`config.mk`:
```
export PLATFORM = asap7
export DESIGN_NAME = multi7_scan
export DESIGN_NICKNAME = d
export VERILOG_FILES = /design/src/rtl/multi7_scan.sv
export SDC_FILE = /design/constraint.sdc
export NUM_CORES = 1
export LEC_CHECK = 0
export BUFFER_PORTS_ARGS = -buffer_cell BUFx2_ASAP7_75t_R
export CORE_MARGIN = 1
export CORE_UTILIZATION = 50
export CORNER = TC
export DETAILED_ROUTE_END_ITERATION = 12
export GPL_TIMING_DRIVEN = 0
export PLACE_DENSITY_LB_ADDON = 0.15
export SYNTH_ARGS = -nofsm -noshare
export SYNTH_HDL_FRONTEND = slang
export SYNTH_SLANG_ARGS = --single-unit
export TNS_END_PERCENT = 100
```
`constraint.sdc`:
```
# times in ps, capacitances in fF
create_clock -name i_clk -period 480 [get_ports i_clk]
set_clock_uncertainty 15 [all_clocks]
set_input_delay 72 -clock i_clk [delete_from_list [all_inputs] [get_ports i_clk]]
set_output_delay 72 -clock i_clk [all_outputs]
set_load 10 [all_outputs]
```
`src/rtl/multi7_scan.sv`:
```
// Multiplexed seven-segment scanner: per-frame input snapshot, dead time between slots,
// PWM brightness, per-digit blank/blink/dp, leading-zero suppression and selectable polarity.
module multi7_scan #(
  parameter int unsigned DIGITS         = 4,
  parameter int unsigned DIGIT_CYCLES   = 135_000,
  parameter int unsigned BLANK_CYCLES   = 27,
  parameter int unsigned BRIGHT_BITS    = 4,
  parameter int unsigned BLINK_FRAMES   = 50,
  parameter bit          SEG_ACTIVE_LOW = 1'b0,
  parameter bit          DIG_ACTIVE_LOW = 1'b1
) (
  input  logic                     i_clk,
  input  logic                     i_rst_n,
  input  logic [DIGITS*4-1:0]      i_digits,
  input  logic [DIGITS-1:0]        i_dp,
  input  logic [DIGITS-1:0]        i_blank,
  input  logic [DIGITS-1:0]        i_blink,
  input  logic                     i_lz_en,
  input  logic [BRIGHT_BITS-1:0]   i_brightness,
  output logic [6:0]               o_segments,
  output logic                     o_dp,
  output logic [DIGITS-1:0]        o_displays,
  output logic                     o_frame
);

  localparam int unsigned TICK_W = (DIGIT_CYCLES > 1) ? $clog2(DIGIT_CYCLES) : 1;
  localparam int unsigned SEL_W  = (DIGITS > 1) ? $clog2(DIGITS) : 1;
  localparam int unsigned FR_W   = (BLINK_FRAMES > 1) ? $clog2(BLINK_FRAMES) : 1;
  localparam int unsigned ON_W   = $clog2(DIGIT_CYCLES) + BRIGHT_BITS + 1;

  localparam logic [6:0]        SEG_OFF = {7{SEG_ACTIVE_LOW}};
  localparam logic [DIGITS-1:0] DIG_OFF = {DIGITS{DIG_ACTIVE_LOW}};

  // Hex nibble to active-high segments, bit6=a .. bit0=g.
  function automatic logic [6:0] hex_to_seg(input logic [3:0] n);
    case (n)
      4'h0: hex_to_seg = 7'h7E;
      4'h1: hex_to_seg = 7'h30;
      4'h2: hex_to_seg = 7'h6D;
      4'h3: hex_to_seg = 7'h79;
      4'h4: hex_to_seg = 7'h33;
      4'h5: hex_to_seg = 7'h5B;
      4'h6: hex_to_seg = 7'h5F;
      4'h7: hex_to_seg = 7'h70;
      4'h8: hex_to_seg = 7'h7F;
      4'h9: hex_to_seg = 7'h7B;
      4'hA: hex_to_seg = 7'h77;
      4'hB: hex_to_seg = 7'h1F;
      4'hC: hex_to_seg = 7'h4E;
      4'hD: hex_to_seg = 7'h3D;
      4'hE: hex_to_seg = 7'h4F;
      default: hex_to_seg = 7'h47;
    endcase
  endfunction

  logic [TICK_W-1:0]   tick_q, tick_d;
  logic [SEL_W-1:0]    sel_q, sel_d;
  logic [FR_W-1:0]     fcnt_q, fcnt_d;
  logic                phase_q, phase_d;
  logic [DIGITS*4-1:0] dig_sh_q, dig_sh_d;
  logic [DIGITS-1:0]   dp_sh_q, dp_sh_d;
  logic [DIGITS-1:0]   blank_sh_q, blank_sh_d;
  logic [DIGITS-1:0]   blink_sh_q, blink_sh_d;
  logic                lz_sh_q, lz_sh_d;
  logic [ON_W-1:0]     on_q, on_d;
  logic [6:0]          seg_q, seg_d;
  logic                dpo_q, dpo_d;
  logic [DIGITS-1:0]   disp_q, disp_d;
  logic                frame_q, frame_d;

  logic                tick_end, sel_end, fr_end, snap;
  logic [DIGITS-1:0]   supp, onehot;
  logic                all_zero, cur_dp, cur_dark, in_win, lit;
  logic [3:0]          cur_nib;

  // Scan counters, snapshot capture and blink phase.
  always_comb begin
    tick_d     = tick_q;
    sel_d      = sel_q;
    fcnt_d     = fcnt_q;
    phase_d    = phase_q;
    dig_sh_d   = dig_sh_q;
    dp_sh_d    = dp_sh_q;
    blank_sh_d = blank_sh_q;
    blink_sh_d = blink_sh_q;
    lz_sh_d    = lz_sh_q;
    on_d       = on_q;

    tick_end = (tick_q == TICK_W'(DIGIT_CYCLES - 1));
    sel_end  = (sel_q == SEL_W'(DIGITS - 1));
    fr_end   = (fcnt_q == FR_W'(BLINK_FRAMES - 1));
    snap     = (sel_q == '0) && (tick_q == '0);

    tick_d = tick_end ? '0 : tick_q + TICK_W'(1);
    if (tick_end) begin
      sel_d = sel_end ? '0 : sel_q + SEL_W'(1);
      // Frame count advances on the last clock of a frame so a new phase starts with the next frame.
      if (sel_end) begin
        fcnt_d = fr_end ? '0 : fcnt_q + FR_W'(1);
        if (fr_end) phase_d = ~phase_q;
      end
    end

    if (snap) begin
      dig_sh_d   = i_digits;
      dp_sh_d    = i_dp;
      blank_sh_d = i_blank;
      blink_sh_d = i_blink;
      lz_sh_d    = i_lz_en;
      on_d       = ON_W'((ON_W'(DIGIT_CYCLES - BLANK_CYCLES)
                          * (ON_W'(i_brightness) + ON_W'(1))) >> BRIGHT_BITS);
    end
  end

  // Suppression, current-digit select and registered pin values.
  always_comb begin
    supp     = '0;
    onehot   = '0;
    all_zero = 1'b1;
    cur_nib  = 4'h0;
    cur_dp   = 1'b0;
    cur_dark = 1'b1;

    for (int k = int'(DIGITS) - 1; k >= 0; k--) begin
      if (dig_sh_q[4*k +: 4] != 4'h0) all_zero = 1'b0;
      supp[k] = lz_sh_q && (k != 0) && all_zero;
    end

    for (int k = 0; k < int'(DIGITS); k++) begin
      if (sel_q == SEL_W'(k)) begin
        cur_nib   = dig_sh_q[4*k +: 4];
        cur_dp    = dp_sh_q[k];
        cur_dark  = blank_sh_q[k] | (blink_sh_q[k] & phase_q) | supp[k];
        onehot[k] = 1'b1;
      end
    end

    in_win = (ON_W'(tick_q) >= ON_W'(BLANK_CYCLES))
          && (ON_W'(tick_q) < ON_W'(BLANK_CYCLES) + on_q);
    lit    = in_win && !cur_dark;

    seg_d   = (lit ? hex_to_seg(cur_nib) : 7'h00) ^ SEG_OFF;
    dpo_d   = (lit & cur_dp) ^ SEG_ACTIVE_LOW;
    disp_d  = (lit ? onehot : '0) ^ DIG_OFF;
    frame_d = snap;
  end

  always_ff @(posedge i_clk or negedge i_rst_n) begin
    if (!i_rst_n) begin
      tick_q     <= '0;
      sel_q      <= '0;
      fcnt_q     <= '0;
      phase_q    <= 1'b0;
      dig_sh_q   <= '0;
      dp_sh_q    <= '0;
      blank_sh_q <= '0;
      blink_sh_q <= '0;
      lz_sh_q    <= 1'b0;
      on_q       <= '0;
      seg_q      <= SEG_OFF;
      dpo_q      <= SEG_ACTIVE_LOW;
      disp_q     <= DIG_OFF;
      frame_q    <= 1'b0;
    end else begin
      tick_q     <= tick_d;
      sel_q      <= sel_d;
      fcnt_q     <= fcnt_d;
      phase_q    <= phase_d;
      dig_sh_q   <= dig_sh_d;
      dp_sh_q    <= dp_sh_d;
      blank_sh_q <= blank_sh_d;
      blink_sh_q <= blink_sh_d;
      lz_sh_q    <= lz_sh_d;
      on_q       <= on_d;
      seg_q      <= seg_d;
      dpo_q      <= dpo_d;
      disp_q     <= disp_d;
      frame_q    <= frame_d;
    end
  end

  assign o_segments = seg_q;
  assign o_dp       = dpo_q;
  assign o_displays = disp_q;
  assign o_frame    = frame_q;

endmodule

```
==> results of run 1 <==
==> critical path: cells and delay by family (launching register included) <==
family | cells | cell delay, ps
XOR/XNOR | 1 | 16
AND/OR/NAND/NOR | 6 | 308
buffers and inverters | 1 | 31
flip-flops | 1 | 65
==> report_power, final <==
group | switching (uW) | internal [uW]
registers | 6.26 | 154
logic | 37.7 | 32.1
clock network | 67.9 | 57.8
total | 112 | 244
==> flip-flops by register name, summed over array words and instances, names as in the netlist <==
signal / cells
dig_sh_q: 16
blank_sh_q: 4
o_frame: 1
phase_q: 1
fcnt_q: 6
o_segments: 7
o_dp: 1
dp_sh_q: 4
o_displays: 4
sel_q: 2
tick_q: 18
lz_sh_q: 1
on_q: 14
blink_sh_q: 4
==> cell usage in the layout, fill, tap and decap left out, drive strengths merged, types with 11 or more instances in the layout <==
| cell type | netlist | routed |
|---|---|---|
| BUF | 34 | 93 |
| DFFASRHQN | 83 | 83 |
| TIEHI | 1 | 83 |
| INV | 56 | 59 |
| AO21 | 52 | 52 |
| NOR2 | 37 | 37 |
| AND3 | 35 | 35 |
| XNOR2 | 29 | 29 |
| OR3 | 24 | 24 |
| NAND2 | 24 | 24 |
| AND2 | 19 | 19 |
| OA211 | 18 | 18 |
| OA21 | 17 | 17 |
| OAI21 | 12 | 12 |
| AND4 | 11 | 11 |
| OR4 | 11 | 11 |
==> worst max-delay path by stage <==
stage,from,to,slack [ps],depth (start not counted)
2_1_floorplan,tick_q[0],tick_q[17],53,8
3_3_place_gp,tick_q[0],tick_q[17],36,8
3_5_place_dp,tick_q[0],tick_q[17],34,8
4_1_cts,tick_q[0],tick_q[17],27,8
5_1_grt,tick_q[0],tick_q[17],13,8
6_report,tick_q[0],tick_q[17],24,8
==> Yosys cell counts, drive strengths merged (3+ instances only) <==
cell type  count
OR4           11
AO221          4
NOR2          37
AOI21          8
AND3          35
INV           56
OA211         18
AO21          52
OAI21         12
NAND2         24
OR2            6
DFFASRHQN     83
XNOR2         29
OR5            7
OA21          17
XOR2           5
NAND3          4
AO32           3
OR3           24
AO22           4
MAJ            5
AND4          11
AO211          4
AND2          19
BUF           34
==> per-layer routing <==
metal	global-route usage	part of all wire	wire [microns]
M7	0	0	0
M6	0	0	0
M5	0.0261	0.028	39
M4	0.0222	0.077	105
M3	0.167	0.48	663
M2	0.216	0.41	563
==> stage by stage <==
stage	hold WS (ps)	instance area, sq um
after floorplan	29.5	77.2
after global placement	31.3	83.1
after detailed placement	31.4	83.5
after CTS	7.10	85.2
after global routing	3.44	85.2
final	6.07	85.2
==> kinds of logic after synthesis <==
family	share of synthesized area
buffers and inverters	0.0673
flip-flops	0.427
XOR/XNOR	0.0742
adder cells (fa/ha/maj)	0.00891
other	0.000594
AO/OA/AOI/OAI	0.195
AND/OR/NAND/NOR	0.227
==> cell type report <==
| cell class | count | area share |
|---|---|---|
| flip-flops and latches | 83 | 0.369 |
| repair buffers | 46 | 0.0438 |
| multi-input cells | 348 | 0.436 |
| clock buffers | 13 | 0.0173 |
| clock inverters | 3 | 0.00274 |
| tie cells | 83 | 0.0426 |
| inverters | 56 | 0.0287 |
| plain buffers | 34 | 0.0294 |
| well taps | 88 | 0.0301 |
==> flow_metrics.py, run 1 <==
metrics = {
    "hold_path": {
        "hold_path_class": "in2async",
    },
    "floorplan": {
        "die_area_sq_um": 200,
        "rows": 44,
        "die_h_microns": 14.1,
        "die_x_microns": 14.1,
        "fp.coreArea_sq_um": 144,
        "start_util": 0.512,
        "ios": 48,
    },
    "yosys": {
        "synth_seq_cells": 83,
        "synth-main-ff-cell": "DFFASRHQNx1",
        "ys_top_cells_by_area": "DFFASRHQNx1 43%, AO21x1 6.2%, XNOR2x2 6.1%, NOR2x1 4.4%, AND3x1 4.2%",
        "synth_area_leader_cell": "DFFASRHQNx1",
        "ys_types": 37,
        "seq_area_frac_synth": 0.427,
        "synth-async-reset-ratio": 1.00,
        "yosysWarnings": 1,
        "synthCells": 522,
        "synth_top_area_share": 0.427,
        "synth.avg_cell_area_sq_um": 0.141,
        "synth_area_sq_um": 73.6,
    },
    "worst_setup_path": {
        "r2r-end": "tick_q[17]",
        "ff2ff_path_depth": 8,
        "path_cells": "BUFx3 -> OR5x1 -> OR4x1 -> OR4x1 -> OR5x1 -> OR3x1 -> XNOR2x1 -> AND2x4",
        "cp_max_fo": 9,
        "cp.required_ps": 512,
        "slowest_delay_ps": 65,
        "cp-end-kind": "flip-flop",
        "r2r-start": "tick_q[0]",
        "critical_path_class": "reg2reg",
        "r2r_setup_slack_ps": 24,
        "crit_arrival_ps": 488,
        "cp-start-kind": "flip-flop",
        "slowest_stage": "DFFASRHQNx1",
    },
    "cells_and_area": {
        "fillers": 815,
        "nNetsFinal": 696,
        "post_route_cells_drive_above_1_share": 0.300,
        "ff_latch_area_sq_um": 31.5,
        "fin_cells": 754,
        "multi_input_area_sq_um": 37.2,
        "antennaDiodeCount": 0,
        "post-route-util": 0.593,
        "area_delta_synth_final_pct": 15.7,
    },
    "power_and_ir_drop": {
        "peakVddDrop_mv": 1.37,
        "leakagePower_uw": 0.0603,
        "p_per_area_nw_per_um2": 4170,
        "finalPower_uw": 356,
    },
    "clocking": {
        "cts_hold_buf": 0,
        "ctsResizeCount": 0,
        "h-tree-depth": 3,
        "path_clk_slew_ps": 25,
        "cts_setup_buffers": 0,
        "cts_sinks": 83,
        "clock_latency_ps": 64,
        "tritoncts": "built",
        "cts-root-buf": "BUFx4",
        "cts_buffer_depth": 2,
        "cts_made_buffers": 9,
    },
    "run": {
        "cap_violations": 0,
    },
    "drt": {
        "via_count": 5096,
        "wl_per_cell_microns": 1.82,
        "drtIter0Drc": 165,
        "wl_mm": 1.37,
        "avgViaCountPerCell": 6.76,
        "dr.pass1.iters": 4,
        "drc": 0,
        "ant_nets": 0,
    },
    "placed_design": {
        "post-dp-hpwl_mm": 1.06,
        "io_buffers": 45,
        "gp_congestion": 0.558,
        "numPlacedInstances": 738,
        "place_ws_ps": 34.3,
    },
    "timing": {
        "finalCritPeriodShare": 0.950,
        "worst_slew_pin_slew_ps": 133,
        "fmax_mhz": 2190,
        "setup_viol": 0,
        "finalHoldViolations": 0,
        "final.setup.worst_slack_ps": 24.2,
        "maxSlewViolCount": 0,
        "rsz0062_at_grt": "no",
        "max-slew-margin-rel": 0.586,
        "fin_setup_tns_ps": 0,
        "finalCriticalPeriod_ps": 456,
    },
    "grt": {
        "grt_pass1_vias": 4641,
        "grt_remaining_overflow": 0,
        "grt_pass1_wl_mm": 2.24,
        "grt_max_degree": 45,
        "grt_usage": 0.0876,
    },
    "outcome": {
        "status": "finished, final reports clean",
    },
}
Note: power is estimated with default switching activity, not from simulation.
==> run 2, diff against run 1 <==
Settings changed: CTS_BUF_LIST set to BUFx8_ASAP7_75t_R BUFx16f_ASAP7_75t_R.
==> run 2 against run 1 <==
  * Sequential share of layout area shrank 0.13 points
  * Sequential cell count is the same
  * First-iteration DRC count grew 3.6%
  * Routed wire length grew 0.15%
  * Largest power group unchanged
==> flow_metrics.py, run 2 (synthesis gave the netlist of run 1 again) <==
metrics = {
    "worst_setup_path": {
        "slowest_stage": "OR5x1",
        "cp-end-kind": "flip-flop",
        "ff2ff_path_depth": 8,
        "startpoint": "tick_q[0]",
        "slowest_delay_ps": 66,
        "path_buf_inv": 1,
        "r2r-end": "tick_q[17]",
        "cp_max_fo": 9,
        "cp.required_ps": 502,
        "critical_path_class": "reg2reg",
        "r2r_setup_slack_ps": 25,
        "cp-start-kind": "flip-flop",
        "path_cells": "BUFx3 -> OR5x1 -> OR4x1 -> OR4x1 -> OR5x1 -> OR3x1 -> XNOR2x1 -> AND2x4",
        "cp_top_family": "simple AND/OR/NAND/NOR gates",
        "crit_arrival_ps": 476,
        "cp.depth": 8,
        "critPathCapture": "tick_q[17]",
        "r2r-start": "tick_q[0]",
    },
    "grt": {
        "top_usage_layer": "M2",
        "use_m2": 0.217,
        "grt_max_degree": 45,
        "grt_util_m3": 0.167,
        "grt_usage": 0.0882,
        "grt_pass1_vias": 4638,
        "grt_remaining_overflow": 0,
        "grt_pass1_wl_mm": 2.24,
        "grtUsagem4": 0.0216,
    },
    "drt": {
        "dr.pass1.iters": 4,
        "drc": 0,
        "drtIter0Drc": 171,
        "via_count": 5135,
        "wl_mm": 1.37,
        "ant_nets": 0,
        "avgViaCountPerCell": 6.81,
        "wl_per_cell_microns": 1.82,
    },
    "floorplan": {
        "fp.coreArea_sq_um": 144,
        "rows": 44,
        "ios": 48,
        "die_h_microns": 14.1,
        "start_util": 0.512,
        "die_area_sq_um": 200,
        "die_x_microns": 14.1,
    },
    "cells_and_area": {
        "antennaDiodeCount": 0,
        "fillers": 814,
        "post-route-util": 0.595,
        "largest_reg_flops": 18,
        "design_area_sq_um": 85.5,
        "reg.largest.list": "tick_q: 18 flops, dig_sh_q: 16 flops, on_q: 14 flops",
        "layout_common_cells": "83 x DFFASRHQNx1, 83 x TIEHIx1, 76 x BUFx2",
        "regMostFlops": "tick_q",
        "post_route_cells_drive_above_1_share": 0.297,
        "nNetsFinal": 696,
        "area_delta_synth_final_pct": 16.2,
    },
    "timing": {
        "rsz0062_at_grt": "no",
        "finalCritPeriodShare": 0.947,
        "max-slew-margin-rel": 0.568,
        "worst_slew_pin_slew_ps": 138,
        "fin_setup_tns_ps": 0,
        "setup_viol": 0,
        "fmax_mhz": 2200,
        "maxSlewViolCount": 0,
        "finalCriticalPeriod_ps": 455,
        "fin_hold_ws_ps": 18.6,
        "finalHoldViolations": 0,
    },
    "clocking": {
        "cts_made_buffers": 9,
        "cts_sinks": 83,
        "h-tree-depth": 3,
        "tritoncts": "built",
        "path_clk_slew_ps": 17,
        "cts-root-buf": "BUFx8",
        "cts_setup_buffers": 0,
        "clock_latency_ps": 55,
        "ctsResizeCount": 0,
        "cts_buffer_depth": 2,
        "cts_hold_buf": 0,
    },
    "power_and_ir_drop": {
        "p_per_area_nw_per_um2": 4330,
        "leakagePower_uw": 0.0607,
        "finalPower_uw": 370,
        "peakVddDrop_mv": 1.56,
    },
    "placed_design": {
        "post-dp-hpwl_mm": 1.06,
        "placed_area_sq_um": 83.5,
        "io_buffers": 45,
        "gp_congestion": 0.558,
    },
    "hold_path": {
        "hold_path_class": "in2async",
    },
    "outcome": {
        "status": "finished, final reports clean",
    },
    "run": {
        "cap_violations": 0,
    },
}
## run 2: cell count changes in the layout (fill, tap and decap cells not counted), sizes merged
cell / before / now
INV: 59 / 63
BUF: 93 / 89
## run 2: final cells by class
cell class / instances / area [sq um] / area share
plain buffers: 34 / 2.51 / 0.0293
tie cells: 83 / 3.63 / 0.0424
clock buffers: 9 / 1.57 / 0.0184
multi-input cells: 348 / 37.2 / 0.435
flip-flops and latches: 83 / 31.5 / 0.368
clock inverters: 7 / 0.437 / 0.00511
repair buffers: 46 / 3.73 / 0.0436
well taps: 88 / 2.57 / 0.0300
inverters: 56 / 2.45 / 0.0286
## run 2: per-layer routing
| metal | routed length [microns] | vias to the layer above |
|---|---|---|
| M7 | 0 | - |
| M2 | 561 | 2860 |
| M3 | 668 | 253 |
| M4 | 102 | 35 |
| M1 | - | 1987 |
| M5 | 41 | 0 |
| M6 | 0 | 0 |
## run 2: worst min path at each step
| stage | start | end | slack, ps | cells after the start |
|---|---|---|---|---|
| after floorplan | tick_q[0] | tick_q[0] | 30 | 0 |
| after global placement | tick_q[0] | tick_q[0] | 31 | 0 |
| after detailed placement | tick_q[0] | tick_q[0] | 31 | 0 |
| after CTS | i_rst_n | tick_q[3] | 20 | 1 |
| after global routing | i_blink[1] | blink_sh_q[1] | 18 | 2 |
| final | i_rst_n | tick_q[9] | 19 | 1 |
## run 2: stage by stage
stage | setup slack, ps | cells
floorplan | 52.9 | 604
global placement | 35.7 | 737
detailed placement | 34.3 | 738
CTS | 28.5 | 754
global route | 14.2 | 754
finish | 25.3 | 754
## run 2: power breakdown
part / switching (uW) / leakage (uW) / internal [uW]
Combinational: 37.7 / 0.0441 / 32.1
Clock: 71.3 / 0.00256 / 68.1
Sequential: 6.26 / 0.0141 / 155
Total: 115 / 0.0607 / 255
==> run 3, diff against run 2 <==
Settings changed: CORE_UTILIZATION 50 to 59.
==> run 3 against run 2 <==
  * Utilization is 10 points higher
  * Worst hold slack got worse by 5.2 ps
  * Via count is 0.19% higher
  * Final area grew 0.27%
  * Largest power group unchanged
  * Cell count is 0.80% lower
  * Setup slack improved by 0.52 ps
  * Global-route usage increased by 0.85 points
  * Total power is 2.9% higher
  * Highest routed layer unchanged
==> flow_metrics.py, run 3 (synthesis gave the netlist of run 1 again) <==
metrics = {
    "placed_design": {
        "io_buffers": 45,
        "numPlacedInstances": 732,
        "gp_congestion": 0.564,
        "place_ws_ps": 34.6,
        "post-dp-hpwl_mm": 1.05,
    },
    "timing": {
        "finalHoldViolations": 0,
        "setup_viol": 0,
        "rsz0062_at_grt": "no",
        "worst_slew_pin_slew_ps": 142,
        "fmax_mhz": 2200,
        "finalCriticalPeriod_ps": 454,
        "fin_setup_tns_ps": 0,
        "finalCritPeriodShare": 0.946,
        "final.setup.worst_slack_ps": 25.8,
        "maxSlewViolCount": 0,
        "max-slew-margin-rel": 0.557,
    },
    "drt": {
        "wl_per_cell_microns": 1.80,
        "m4RoutedLength_microns": 127,
        "dr.pass1.iters": 4,
        "wl_m3_microns": 670,
        "drc": 0,
        "m2_length_microns": 513,
        "avgViaCountPerCell": 6.88,
        "via_count": 5145,
        "wl_mm": 1.35,
        "ant_nets": 0,
        "drtIter0Drc": 96,
    },
    "worst_setup_path": {
        "crit_arrival_ps": 476,
        "critical_path_class": "reg2reg",
        "cp_max_fo": 9,
        "cp-start-kind": "flip-flop",
        "cp-end-kind": "flip-flop",
        "cp.required_ps": 502,
    },
    "floorplan": {
        "die_h_microns": 13.2,
        "die_x_microns": 13.2,
        "rows": 41,
        "start_util": 0.598,
        "die_area_sq_um": 174,
        "fp.coreArea_sq_um": 123,
        "ios": 48,
    },
    "clocking": {
        "cts_setup_buffers": 0,
        "cts_buffer_depth": 2,
        "h-tree-depth": 3,
        "cts_made_buffers": 9,
        "path_clk_slew_ps": 18,
        "cts_sinks": 83,
        "ctsResizeCount": 0,
        "tritoncts": "built",
        "cts-root-buf": "BUFx8",
        "clock_latency_ps": 55,
        "cts_hold_buf": 0,
    },
    "power_and_ir_drop": {
        "finalPower_uw": 381,
        "p_per_area_nw_per_um2": 4440,
        "peakVddDrop_mv": 3.15,
        "leakagePower_uw": 0.0611,
    },
    "cells_and_area": {
        "layout_common_cells": "83 x DFFASRHQNx1, 83 x TIEHIx1, 76 x BUFx2",
        "fillers": 676,
        "post-route-util": 0.697,
        "nNetsFinal": 696,
        "regMostFlops": "tick_q",
        "antennaDiodeCount": 0,
        "fin_cells": 748,
        "largest_reg_flops": 18,
        "area_delta_synth_final_pct": 16.5,
        "post_route_cells_drive_above_1_share": 0.300,
        "reg.largest.list": "tick_q: 18 flops, dig_sh_q: 16 flops, on_q: 14 flops",
    },
    "run": {
        "cap_violations": 0,
    },
    "grt": {
        "grt_usage": 0.0967,
        "grt_max_degree": 45,
        "grt_pass1_wl_mm": 2.20,
        "grt_remaining_overflow": 0,
        "grt_pass1_vias": 4722,
    },
    "hold_path": {
        "hold_path_class": "in2async",
    },
    "outcome": {
        "status": "finished, final reports clean",
    },
}
-- run 3: changes by cell type in the layout (fill, tap and decap cells not counted), sizes merged --
cell,delta
CKINVDC,+1
INV,-1
-- run 3: critical path, stage by stage (launching register included) --
cell and delay, ps:
DFFASRHQNx1 63, BUFx3 31, OR5x1 65, OR4x1 60
OR4x1 57, OR5x1 65, OR3x1 41, XNOR2x1 16
AND2x4 21
-- run 3: final cells by class --
type,instances,area (sq um),area share
buffer,34,2.51,0.0292
clock buffer,9,1.57,0.0184
clock inverter,7,0.846,0.00986
inverter,56,2.45,0.0286
multi-input combinational,348,37.2,0.433
sequential,83,31.5,0.367
tap,82,2.39,0.0279
tie,83,3.63,0.0423
timing repair buffer,46,3.73,0.0435
-- run 3: layer usage --
metal / vias to the layer above / global-route usage / share of wire
M2: 2830 / 0.228 / 0.38
M5: 0 / 0.0311 / 0.026
M4: 33 / 0.0243 / 0.094
M1: 1987 / - / -
M6: 0 / 0 / 0
M3: 295 / 0.192 / 0.50
M7: - / 0 / 0
-- run 3: final timing paths --
kind                                 endpoint  depth (start not counted)        from  slack, ps
worst max-delay path               tick_q[17]                          8   tick_q[0]         26
worst min-delay path               tick_q[14]                          1     i_rst_n         13
worst max register to register     tick_q[17]                          8   tick_q[0]         26
worst min register to register      tick_q[0]                          0   tick_q[0]         32
max in group asynchronous       o_displays[1]                          2     i_rst_n        319
min in group i_clk              blink_sh_q[3]                          2  i_blink[3]         21
-- run 3: through the flow --
stage / instance area, sq um / hold slack, ps
after global placement: 82.9 / 31.3
final: 85.8 / 13.4
after global routing: 85.8 / 12.8
after CTS: 85.8 / 15.6
after floorplan: 77.2 / 29.5
after detailed placement: 83.4 / 31.4
-- run 3: where the power goes --
group | leakage [uW] | switching (uW) | internal, uW
logic | 0.0441 | 37.6 | 32.1
clock network | 0.00289 | 78.8 | 71.4
registers | 0.0141 | 6.34 | 154
total | 0.0611 | 123 | 258
